==> config.mk <==
export PLATFORM = asap7
export DESIGN_NAME = uart_hamming_receiver_flat
export DESIGN_NICKNAME = d
export VERILOG_FILES = /design/src/rtl/uart_hamming_receiver_if.sv /design/src/rtl/uart_hamming_receiver.sv /design/src/flat_wrapper.sv
export SDC_FILE = /design/constraint.sdc
export NUM_CORES = 1
export LEC_CHECK = 0
export BUFFER_PORTS_ARGS = -buffer_cell BUFx2_ASAP7_75t_R
export CORE_MARGIN = 1.2
export CORE_UTILIZATION = 50
export CORNER = TC
export DETAILED_ROUTE_END_ITERATION = 16
export GPL_ROUTABILITY_DRIVEN = 0
export GPL_TIMING_DRIVEN = 0
export PLACE_DENSITY = 0.67
export SKIP_CTS_REPAIR_TIMING = 1
export SLEW_MARGIN = 20
export SYNTH_ARGS = -nofsm -noshare
export SYNTH_HDL_FRONTEND = slang
export SYNTH_SLANG_ARGS = --single-unit
export TNS_END_PERCENT = 20
==> constraint.sdc <==
# times in ps, capacitances in fF
create_clock -name clk -period 330 [get_ports clk]
set_input_delay 33 -clock clk [delete_from_list [all_inputs] [get_ports clk]]
set_output_delay 33 -clock clk [all_outputs]
set_load 1 [all_outputs]
==> src/rtl/uart_hamming_receiver_if.sv <==
// rtl/uart_hamming_receiver_if.sv - serial input and decoded-result bundle for the Hamming UART receiver
interface uart_hamming_receiver_if;
  logic       rx;
  logic       ena;
  logic [3:0] data_out;
  logic       data_valid;
  logic       corrected;
  logic [2:0] syndrome;
  logic       pad_err;
  logic       frame_err;
  logic       busy;

  // Drives the line and enable, observes the decoded results
  modport master (
    output rx,
    output ena,
    input  data_out,
    input  data_valid,
    input  corrected,
    input  syndrome,
    input  pad_err,
    input  frame_err,
    input  busy
  );

  // The receiver itself
  modport slave (
    input  rx,
    input  ena,
    output data_out,
    output data_valid,
    output corrected,
    output syndrome,
    output pad_err,
    output frame_err,
    output busy
  );
endinterface

==> src/rtl/uart_hamming_receiver.sv <==
// rtl/uart_hamming_receiver.sv - 8N1 UART receiver with Hamming(7,4) single-error correction
module uart_hamming_receiver #(
  parameter int CLKS_PER_BIT = 16
) (
  input logic                    clk,
  input logic                    rst_n,
  uart_hamming_receiver_if.slave bus
);

  localparam int CW = (CLKS_PER_BIT > 2) ? $clog2(CLKS_PER_BIT) : 1;
  localparam logic [CW-1:0] HALF_LAST = CW'(CLKS_PER_BIT / 2 - 1);
  localparam logic [CW-1:0] FULL_LAST = CW'(CLKS_PER_BIT - 1);

  typedef enum logic [2:0] {
    IDLE,
    START,
    DATA,
    STOP,
    WAIT_HIGH
  } state_t;

  state_t        state;
  logic [CW-1:0] cnt;
  logic [2:0]    idx;
  logic [7:0]    shreg;
  logic          sync1;
  logic          rs;

  logic [3:0]    data_q;
  logic          valid_q;
  logic          corr_q;
  logic [2:0]    syn_q;
  logic          pad_q;
  logic          ferr_q;
  logic          busy_q;

  logic [6:0]    cw;
  logic [6:0]    fixed;
  logic [2:0]    syn;

  // Two-flop synchronizer; idles high so reset does not look like a start bit
  always_ff @(posedge clk or negedge rst_n) begin
    if (!rst_n) begin
      sync1 <= 1'b1;
      rs    <= 1'b1;
    end else begin
      sync1 <= bus.rx;
      rs    <= sync1;
    end
  end

  // Syndrome and single-bit correction on the captured byte; the syndrome names the bad bit position
  always_comb begin
    cw    = shreg[6:0];
    syn   = {cw[3] ^ cw[4] ^ cw[5] ^ cw[6],
             cw[1] ^ cw[2] ^ cw[5] ^ cw[6],
             cw[0] ^ cw[2] ^ cw[4] ^ cw[6]};
    fixed = cw;
    if (syn != 3'd0) begin
      fixed[syn - 3'd1] = ~cw[syn - 3'd1];
    end
  end

  // Frame FSM: mid-bit sampling, stop check, decode register and status pulses
  always_ff @(posedge clk or negedge rst_n) begin
    if (!rst_n) begin
      state   <= IDLE;
      cnt     <= '0;
      idx     <= 3'd0;
      shreg   <= 8'd0;
      data_q  <= 4'd0;
      valid_q <= 1'b0;
      corr_q  <= 1'b0;
      syn_q   <= 3'd0;
      pad_q   <= 1'b0;
      ferr_q  <= 1'b0;
      busy_q  <= 1'b0;
    end else begin
      valid_q <= 1'b0;
      ferr_q  <= 1'b0;
      case (state)
        IDLE: begin
          if (bus.ena && !rs) begin
            state  <= START;
            cnt    <= '0;
            busy_q <= 1'b1;
          end
        end
        START: begin
          if (cnt == HALF_LAST) begin
            cnt <= '0;
            if (!rs) begin
              state <= DATA;
              idx   <= 3'd0;
            end else begin
              // Glitch shorter than half a bit: drop it silently
              state  <= IDLE;
              busy_q <= 1'b0;
            end
          end else begin
            cnt <= cnt + CW'(1);
          end
        end
        DATA: begin
          if (cnt == FULL_LAST) begin
            cnt        <= '0;
            shreg[idx] <= rs;
            if (idx == 3'd7) begin
              state <= STOP;
            end else begin
              idx <= idx + 3'd1;
            end
          end else begin
            cnt <= cnt + CW'(1);
          end
        end
        STOP: begin
          if (cnt == FULL_LAST) begin
            cnt <= '0;
            if (rs) begin
              data_q  <= {fixed[6], fixed[5], fixed[4], fixed[2]};
              syn_q   <= syn;
              corr_q  <= (syn != 3'd0);
              pad_q   <= shreg[7];
              valid_q <= 1'b1;
              state   <= IDLE;
              busy_q  <= 1'b0;
            end else begin
              // Bad stop: report once, keep held outputs, wait out any break
              ferr_q <= 1'b1;
              state  <= WAIT_HIGH;
            end
          end else begin
            cnt <= cnt + CW'(1);
          end
        end
        WAIT_HIGH: begin
          if (rs) begin
            state  <= IDLE;
            busy_q <= 1'b0;
          end
        end
        default: begin
          state  <= IDLE;
          busy_q <= 1'b0;
        end
      endcase
    end
  end

  assign bus.data_out   = data_q;
  assign bus.data_valid = valid_q;
  assign bus.corrected  = corr_q;
  assign bus.syndrome   = syn_q;
  assign bus.pad_err    = pad_q;
  assign bus.frame_err  = ferr_q;
  assign bus.busy       = busy_q;

endmodule
==> src/flat_wrapper.sv <==
// flat-port wrapper written by rule: the top's interface ports become plain ports
module uart_hamming_receiver_flat 
#(
  parameter int CLKS_PER_BIT = 16
)
  (clk, rst_n, bus_rx, bus_ena, bus_data_out, bus_data_valid, bus_corrected, bus_syndrome, bus_pad_err, bus_frame_err, bus_busy);
  uart_hamming_receiver_if bus_i ();
  input logic clk;
  input logic rst_n;
  input wire logic [$bits(bus_i.rx)-1:0] bus_rx;
  input wire logic [$bits(bus_i.ena)-1:0] bus_ena;
  output wire logic [$bits(bus_i.data_out)-1:0] bus_data_out;
  output wire logic [$bits(bus_i.data_valid)-1:0] bus_data_valid;
  output wire logic [$bits(bus_i.corrected)-1:0] bus_corrected;
  output wire logic [$bits(bus_i.syndrome)-1:0] bus_syndrome;
  output wire logic [$bits(bus_i.pad_err)-1:0] bus_pad_err;
  output wire logic [$bits(bus_i.frame_err)-1:0] bus_frame_err;
  output wire logic [$bits(bus_i.busy)-1:0] bus_busy;
  assign bus_i.rx = bus_rx;
  assign bus_i.ena = bus_ena;
  assign bus_data_out = bus_i.data_out;
  assign bus_data_valid = bus_i.data_valid;
  assign bus_corrected = bus_i.corrected;
  assign bus_syndrome = bus_i.syndrome;
  assign bus_pad_err = bus_i.pad_err;
  assign bus_frame_err = bus_i.frame_err;
  assign bus_busy = bus_i.busy;
  uart_hamming_receiver #(.CLKS_PER_BIT(CLKS_PER_BIT)) u_core (.clk(clk), .rst_n(rst_n), .bus(bus_i));
endmodule
==> results.yml, run 1 <==
hold_path:
  hp-class: "input pin to flip-flop"
worst_setup_path:
  end_kind: "flip-flop"
  path_common_cell: "OR3x1"
  worst_ep_required_time_ps: 365
  arrival_ps: 351
  r2r_slack_ps: 14
  startpoint_type: "flip-flop"
  critical_path.max_fanout: 7
  crit_chain: "OR4x1 > OR3x1 > OR2x2 > OR3x1 > NAND2x1 > OA21x2"
  critPathSlowestCell: "DFFASRHQNx1"
  criticalPathCategory: "flip-flop to flip-flop"
  crit_path_max_incr_delay_ps: 78
cts:
  cts_buffers: 5
  htree_levels: 2
  cts_tree: "built"
  clk_path_buf_depth: 2
  clkTransAtPathRegs_ps: 33
  cts.sinks: 32
  root_buffer: "BUFx2"
  clock_latency_ps: 51
yosys:
  avgSynthCellArea_um2: 0.135
  syn_inst: 228
  synth_area_um2: 30.7
  synth_seq_cells: 32
  yosysSeqAreaShare_pct: 39.5
  ys.flop_type: "DFFASRHQNx1"
  synth_warnings: 1
  ys_types: 33
  async_reset_ff_share_pct: 100
routing:
  dr.first_iter.drc_count: 30
  wl_um: 476
  dr.pass1.iters: 3
  drc_errors: 0
  vias: 2080
  ant_nets: 0
  vias_per_cell: 6.10
  routedWlPerCell_um: 1.40
cells_and_area:
  layout_common_cells: "DFFASRHQNx1 (32), TIEHIx1 (32), INVx1 (31), BUFx2 (31), OR3x1 (25)"
  stdcell_area_um2: 35.7
  finalNetCount: 288
  n_antenna_cell: 0
  postLayoutCoreUtil_pct: 60.8
  syn2layout_area_growth_pct: 16.3
  drive_gt1_share_pct: 31.6
place:
  place_ws_ps: 23.9
  place_hpwl_um: 344
  port_buffers: 15
  place_area_um2: 34.8
pwr:
  vdd_drop_max_mv: 2.48
  p_leak_uw: 0.0295
  powerDensity_mw_per_mm2: 9090
  total_power_uw: 325
global_routing:
  grt_max_degree: 33
  grt_pass1_wl_um: 821
  grt_usage_pct: 6.08
  overflow: 0
  grt_pass1_vias: 1858
die:
  core.rowCount: 28
  core_um2: 58.8
  initial_core_util_pct: 52.3
  die_area_um2: 105
  num_io_pins: 16
  die_x_um: 10.2
  die_h_um: 10.2
timing:
  relSlewSlack_pct: 55.6
  setup_viol: 0
  rsz0062_at_grt: "no"
  setup_slack_ps: 13.7
  min_period_ps: 316
  final-max-slew-violation-count: 0
  max_clock_freq_mhz: 3160
  finalClockSkew_ps: 5.20
  tightest_slew_ps: 142
  fin_tns_setup_ps: 0
  hold_viol_final: 0
  period_share_pct: 95.9
flow_run:
  timing.max_cap.violations: 0
run_status:
  status: "finished, final reports clean"
worst max-delay path: cells and delay by family (launching register included):
kind | cells | cell delay, ps
flip-flops | 1 | 78
AO/OA/AOI/OAI | 1 | 23
AND/OR/NAND/NOR | 5 | 196
where the power goes:
part | internal, uW | leakage, uW | switching, uW
clock network | 32.3 | 0.000793 | 40.2
logic | 61.3 | 0.0239 | 74.5
registers | 99.5 | 0.00477 | 17.1
total | 193 | 0.0295 | 132
state kept, by name (all words and copies together) (netlist names):
register               count
u_core.bus.busy            1
u_core.rs                  1
u_core.state               3
u_core.bus.syndrome        3
u_core.bus.pad_err         1
u_core.bus.data_valid      1
u_core.bus.data_out        4
u_core.bus.frame_err       1
u_core.bus.corrected       1
u_core.cnt                 4
u_core.sync1               1
u_core.idx                 3
u_core.shreg               8
cell families after synthesis:
group / count (synthesis) / share of synthesized area [%]
flip-flops: 32 / 39.5
XOR/XNOR: 16 / 8.40
AND/OR/NAND/NOR: 85 / 25.1
other: 1 / 0.142
AO/OA/AOI/OAI: 50 / 18.6
buffers and inverters: 44 / 8.31
cell usage after synthesis (3+ instances only):
library cell / number / share of area, %
BUFx6f: 3 / 1.4
OR2x2: 10 / 2.8
XNOR2x2: 9 / 4.7
NAND2x1: 14 / 4.0
DFFASRHQNx1: 32 / 39
OR3x1: 25 / 7.1
INVx1: 31 / 4.4
NOR2x1: 8 / 2.3
AOI211x1: 3 / 1.7
AO21x1: 9 / 2.6
BUFx2: 7 / 1.7
XOR2x2: 6 / 3.1
AND2x2: 4 / 1.1
OR4x1: 4 / 1.3
AND3x1: 13 / 3.7
AO32x1: 3 / 1.1
OA21x2: 17 / 5.6
AOI21x1: 8 / 3.0
layout make-up:
class                   instances  area, um^2
flip-flops and latches         32        12.1
multi-input cells             151        16.0
repair buffers                 18        1.31
clock inverters                 1      0.0729
fillers                       338        23.1
plain buffers                  12        1.12
clock buffers                   7       0.642
inverters                      32        1.43
well taps                      56        1.63
tie cells                      32        1.40
per-layer routing:
metal / GRT usage, % / vias to the layer above / wire, um
M1: - / 844 / -
M2: 14.1 / 1150 / 203
M3: 11.7 / 75 / 223
M4: 1.99 / 11 / 37
M5: 1.78 / 0 / 11
M6: 0 / 0 / 0
M7: 0 / - / 0
through the flow:
step | cells | hold WS (ps)
floorplan | 259 | 6.33
global placement | 330 | 38.4
detailed placement | 330 | 39.1
CTS | 338 | -24.8
global route | 341 | 5.81
finish | 341 | 10.4
worst paths after layout:
| path | cells after the start | to | start |
|---|---|---|---|
| setup / recovery | 6 | u_core.shreg[3]$_DFFE_PN0P_ | u_core.cnt[1]$_DFFE_PN0P_ |
| hold / removal | 3 | u_core.sync1$_DFF_PN1_ | bus_rx |
| setup reg to reg | 6 | u_core.shreg[3]$_DFFE_PN0P_ | u_core.cnt[1]$_DFFE_PN0P_ |
| hold reg to reg | 1 | u_core.rs$_DFF_PN1_ | u_core.sync1$_DFF_PN1_ |
| max in group asynchronous | 2 | u_core.sync1$_DFF_PN1_ | rst_n |
| min in group asynchronous | 2 | u_core.cnt[1]$_DFFE_PN0P_ | rst_n |
Note: power is estimated with default switching activity, not from simulation.
==> run 2, diff against run 1 <==
- BUFFER_PORTS_ARGS: -buffer_cell BUFx2_ASAP7_75t_R -> -buffer_cell BUFx4_ASAP7_75t_R
==> run 2 against run 1 <==
  * Critical endpoint unchanged
  * Critical path type unchanged
  * Cell count stayed put
  * Critical path depth stayed put
  * Die area stayed put
  * Largest power group unchanged
  * Final area is 1.2% higher
  * Global-route usage is 0.17 points higher
  * Combinational power hardly changed
==> results.yml, run 2 (synthesized netlist as in run 1, its figures left out) <==
run_status:
  status: "finished, final reports clean"
routing:
  dr.first_iter.drc_count: 55
  wl_um: 479
  m2Wirelength_um: 194
  routedWlPerCell_um: 1.40
  dr_wl_m4_um: 45
  ant_nets: 0
  vias_per_cell: 6.04
  m3_length_um: 229
  drc_errors: 0
  vias: 2058
  dr.pass1.iters: 2
cts:
  cts_buffers: 5
  clock_latency_ps: 52
  clkTransAtPathRegs_ps: 32
  htree_levels: 2
  root_buffer: "BUFx2"
  clk_path_buf_depth: 2
  cts.sinks: 32
  cts_tree: "built"
worst_setup_path:
  r2r_slack_ps: 13
  end_kind: "flip-flop"
  crit_chain: "OR4x1 > OR3x1 > OR2x2 > OR3x1 > NAND2x1 > OA21x2"
  startpoint_type: "flip-flop"
  worst_ep_required_time_ps: 364
  r2r.worst_path.cells: 6
  r2r-end: "u_core.shreg[3]$_DFFE_PN0P_"
  arrival_ps: 351
  critical_path.max_fanout: 7
  crit_path_max_incr_delay_ps: 80
  criticalPathCategory: "flip-flop to flip-flop"
  path_delay_family: "simple AND/OR/NAND/NOR gates"
  reg2reg_from: "u_core.cnt[0]$_DFFE_PN0P_"
  worst-path-buf-inv: 0
  critPathSlowestCell: "DFFASRHQNx1"
  path_common_cell: "OR3x1"
cells_and_area:
  finalNetCount: 288
  largest_reg_flops: 8
  postLayoutCoreUtil_pct: 61.5
  top_register: "u_core.shreg"
  n_antenna_cell: 0
  drive_gt1_share_pct: 31.6
  syn2layout_area_growth_pct: 17.8
  layout_common_cells: "DFFASRHQNx1 (32), TIEHIx1 (32), INVx1 (31), OR3x1 (25), OA21x2 (17)"
  multi_input_area_um2: 16.0
  register_area_um2: 12.1
  fillers: 351
place:
  place_hpwl_um: 357
  place_ws_ps: 24.2
  port_buffers: 15
die:
  core.rowCount: 28
  die_area_um2: 105
  num_io_pins: 16
  core_um2: 58.8
  die_x_um: 10.2
  die_h_um: 10.2
  initial_core_util_pct: 52.3
timing:
  period_share_pct: 96.1
  setup_slack_ps: 12.9
  rsz0062_at_grt: "no"
  relSlewSlack_pct: 76.5
  finalClockSkew_ps: 5.47
  fin_tns_setup_ps: 0
  hold_slack_ps: 3.15
  setup_viol: 0
  max_clock_freq_mhz: 3150
  final-max-slew-violation-count: 0
  hold_viol_final: 0
  tightest_slew_ps: 75.2
  min_period_ps: 317
pwr:
  internal-power_uw: 195
  p_leak_uw: 0.0308
  clkPwrFrac_pct: 21.8
  pwr-share-comb_pct: 42.4
  power.switching_uw: 131
  powerDensity_mw_per_mm2: 9010
  seq_power_share_pct: 35.8
  vdd_drop_max_mv: 2.91
  swShare_pct: 40.2
flow_run:
  timing.max_cap.violations: 0
global_routing:
  grt_pass1_wl_um: 848
  overflow: 0
  grt_usage_pct: 6.25
  grt_pass1_vias: 1942
  grt_max_degree: 33
hold_path:
  hp-class: "input pin to async pin"
[run 2: layout make-up]
type / count / area share (%)
tie: 32 / 3.87
sequential: 32 / 33.5
clock inverter: 1 / 0.202
buffer: 12 / 3.10
multi-input combinational: 151 / 44.2
clock buffer: 7 / 1.77
inverter: 32 / 3.95
tap: 56 / 4.51
timing repair buffer: 18 / 4.84
[run 2: layer usage]
metal / GRT usage, % / share of wire [%] / up-vias
M6: 0 / 0 / 0
M1: - / - / 844
M2: 14.5 / 41 / 1118
M7: 0 / 0 / -
M3: 12.3 / 48 / 85
M4: 2.15 / 9.4 / 11
M5: 1.57 / 2.1 / 0
[run 2: metrics by stage]
step / std cells / area (um^2) / power (uW)
global placement: 330 / 35.2 / 255
floorplan: 259 / 32.1 / 236
finish: 341 / 36.2 / 326
detailed placement: 330 / 35.2 / 256
global route: 341 / 36.2 / 341
CTS: 338 / 36.0 / 326
[run 2: how the worst max path moves through the flow]
| stage | slack (ps) | cells past startpoint | end | from |
|---|---|---|---|---|
| floorplan | 39 | 6 | u_core.shreg[3]$_DFFE_PN0P_ | u_core.cnt[0]$_DFFE_PN0P_ |
| global placement | 25 | 5 | u_core.bus.data_out[0]$_DFFE_PN0P_ | u_core.cnt[0]$_DFFE_PN0P_ |
| detailed placement | 24 | 6 | u_core.shreg[3]$_DFFE_PN0P_ | u_core.cnt[1]$_DFFE_PN0P_ |
| CTS | 15 | 5 | u_core.bus.data_out[1]$_DFFE_PN0P_ | u_core.cnt[1]$_DFFE_PN0P_ |
| global route | 2 | 6 | u_core.shreg[3]$_DFFE_PN0P_ | u_core.cnt[1]$_DFFE_PN0P_ |
| finish | 13 | 6 | u_core.shreg[3]$_DFFE_PN0P_ | u_core.cnt[0]$_DFFE_PN0P_ |
[run 2: power by group through the flow]
stage / clock network (uW) / registers (uW) / logic (uW)
3_3_place_gp: 0 / 119 / 135
6_report: 71.0 / 117 / 138
2_1_floorplan: 0 / 117 / 119
5_1_grt: 76.5 / 118 / 146
3_5_place_dp: 0 / 120 / 136
4_1_cts: 72.7 / 117 / 137
==> run 3, diff against run 2 <==
- CORE_UTILIZATION: 50 -> 55
- PLACE_DENSITY: 0.67 -> 0.72
- clock period: 330 -> 340 ps (I/O delays scaled with it)
==> run 3 against run 2 <==
  * Fmax down 0.18%
  * Largest cell class unchanged
  * Core utilization increased by 5.4 points
  * First-iteration DRC count fell by 3.6%
  * Non-clock buffer count did not move
  * Critical path depth did not move
  * Wire length is 2.3% higher
  * Clock power down 1%
==> results.yml, run 3 (synthesized netlist as in run 1, its figures left out) <==
routing:
  m2Wirelength_um: 209
  dr_wl_m4_um: 28
  vias: 2126
  top_layer: "M5"
  ant_nets: 0
  vias_per_cell: 6.27
  dr.first_iter.drc_count: 53
  drc_errors: 0
  m3_length_um: 243
  routedWlPerCell_um: 1.45
  dr.pass1.iters: 4
  wl_um: 490
timing:
  finalClockSkew_ps: 6.33
  fin_tns_setup_ps: 0
  rsz0062_at_grt: "no"
  hold_slack_ps: 3.29
  setup_viol: 0
  final-max-slew-violation-count: 0
  max_clock_freq_mhz: 3150
  period_share_pct: 93.4
  min_period_ps: 318
  tightest_slew_ps: 77.9
  hold_viol_final: 0
  relSlewSlack_pct: 75.7
cts:
  root_buffer: "BUFx2"
  clkTransAtPathRegs_ps: 32
  clock_latency_ps: 53
  cts.sinks: 32
  cts_buffers: 5
  clk_path_buf_depth: 2
  cts_tree: "built"
  htree_levels: 2
worst_setup_path:
  startpoint_type: "flip-flop"
  criticalPathCategory: "flip-flop to flip-flop"
  arrival_ps: 352
  r2r_slack_ps: 22
  r2r.worst_path.cells: 6
  end_kind: "flip-flop"
  reg2reg_from: "u_core.cnt[0]$_DFFE_PN0P_"
  crit_end: "u_core.shreg[3]$_DFFE_PN0P_"
  worst_ep_required_time_ps: 374
  startpoint: "u_core.cnt[0]$_DFFE_PN0P_"
  critical_path.max_fanout: 7
  r2r-end: "u_core.shreg[3]$_DFFE_PN0P_"
cells_and_area:
  layout_common_cells: "DFFASRHQNx1 (32), TIEHIx1 (32), INVx1 (31), OR3x1 (25), OA21x2 (17)"
  n_antenna_cell: 0
  drive_gt1_share_pct: 31.6
  top_register: "u_core.shreg"
  largest_reg_flops: 8
  finalNetCount: 288
  syn2layout_area_growth_pct: 17.6
  fillers: 314
pwr:
  total_power_uw: 318
  vdd_drop_max_mv: 2.45
  p_leak_uw: 0.0308
  powerDensity_mw_per_mm2: 8790
die:
  core.rowCount: 27
  die_x_um: 9.87
  die_h_um: 9.87
  core_um2: 53.9
  initial_core_util_pct: 57.0
  die_area_um2: 97.5
  num_io_pins: 16
place:
  place_hpwl_um: 360
  port_buffers: 15
global_routing:
  overflow: 0
  grt_pass1_wl_um: 833
  grt_usage_pct: 6.48
  grt_pass1_vias: 1829
  grt_max_degree: 33
run_status:
  status: "finished, final reports clean"
flow_run:
  timing.max_cap.violations: 0
hold_path:
  hp-class: "input pin to async pin"
-- run 3: area by class of cell --
type | instances | area [um^2] | share of cell area (%)
multi-input cells | 151 | 16.0 | 44.3
inverters | 32 | 1.43 | 3.96
well taps | 54 | 1.57 | 4.36
clock buffers | 7 | 0.642 | 1.78
flip-flops and latches | 32 | 12.1 | 33.6
tie cells | 32 | 1.40 | 3.88
clock inverters | 1 | 0.0729 | 0.202
repair buffers | 18 | 1.75 | 4.84
plain buffers | 12 | 1.12 | 3.11
-- run 3: worst min path at each step --
stage / from / endpoint / slack, ps / cells after the start
after floorplan: rst_n / u_core.rs$_DFF_PN1_ / 7 / 0
after global placement: bus_rx / u_core.sync1$_DFF_PN1_ / 47 / 1
final: rst_n / u_core.cnt[1]$_DFFE_PN0P_ / 3 / 2
after detailed placement: bus_rx / u_core.sync1$_DFF_PN1_ / 47 / 1
after CTS: bus_rx / u_core.sync1$_DFF_PN1_ / -18 / 1
after global routing: rst_n / u_core.cnt[1]$_DFFE_PN0P_ / 4 / 2
-- run 3: report_power, final --
part | leakage (uW) | switching, uW | internal [uW] | total [uW]
sequential | 0.00477 | 16.6 | 96.6 | 113
clock | 0.000793 | 38.9 | 31.3 | 70.2
combinational | 0.0252 | 72.8 | 61.3 | 134
total | 0.0308 | 128 | 189 | 318
-- run 3: per-stage QoR --
stage	cells	cell area, um^2	utilization (%)	setup slack, ps
6_report	339	36.1	67.0	22.3
5_1_grt	339	36.1	67.0	11.2
4_1_cts	336	35.9	66.6	23.5
3_5_place_dp	328	35.2	65.2	32.2
3_3_place_gp	328	35.2	65.2	34.4
2_1_floorplan	259	32.1	-	49.5
-- run 3: worst max-delay path, stage by stage (launching register included) --
cell and delay [ps]:
DFFASRHQNx1 80, OR4x1 62, OR3x1 52, OR2x2 32, OR3x1 35, NAND2x1 13, OA21x2 23
-- run 3: per-layer routing --
layer | track usage, % | vias to the layer above
M7 | 0 | -
M6 | 0 | 0
M5 | 1.62 | 0
M4 | 2.06 | 10
M3 | 12.6 | 98
M2 | 15.3 | 1175
M1 | - | 843
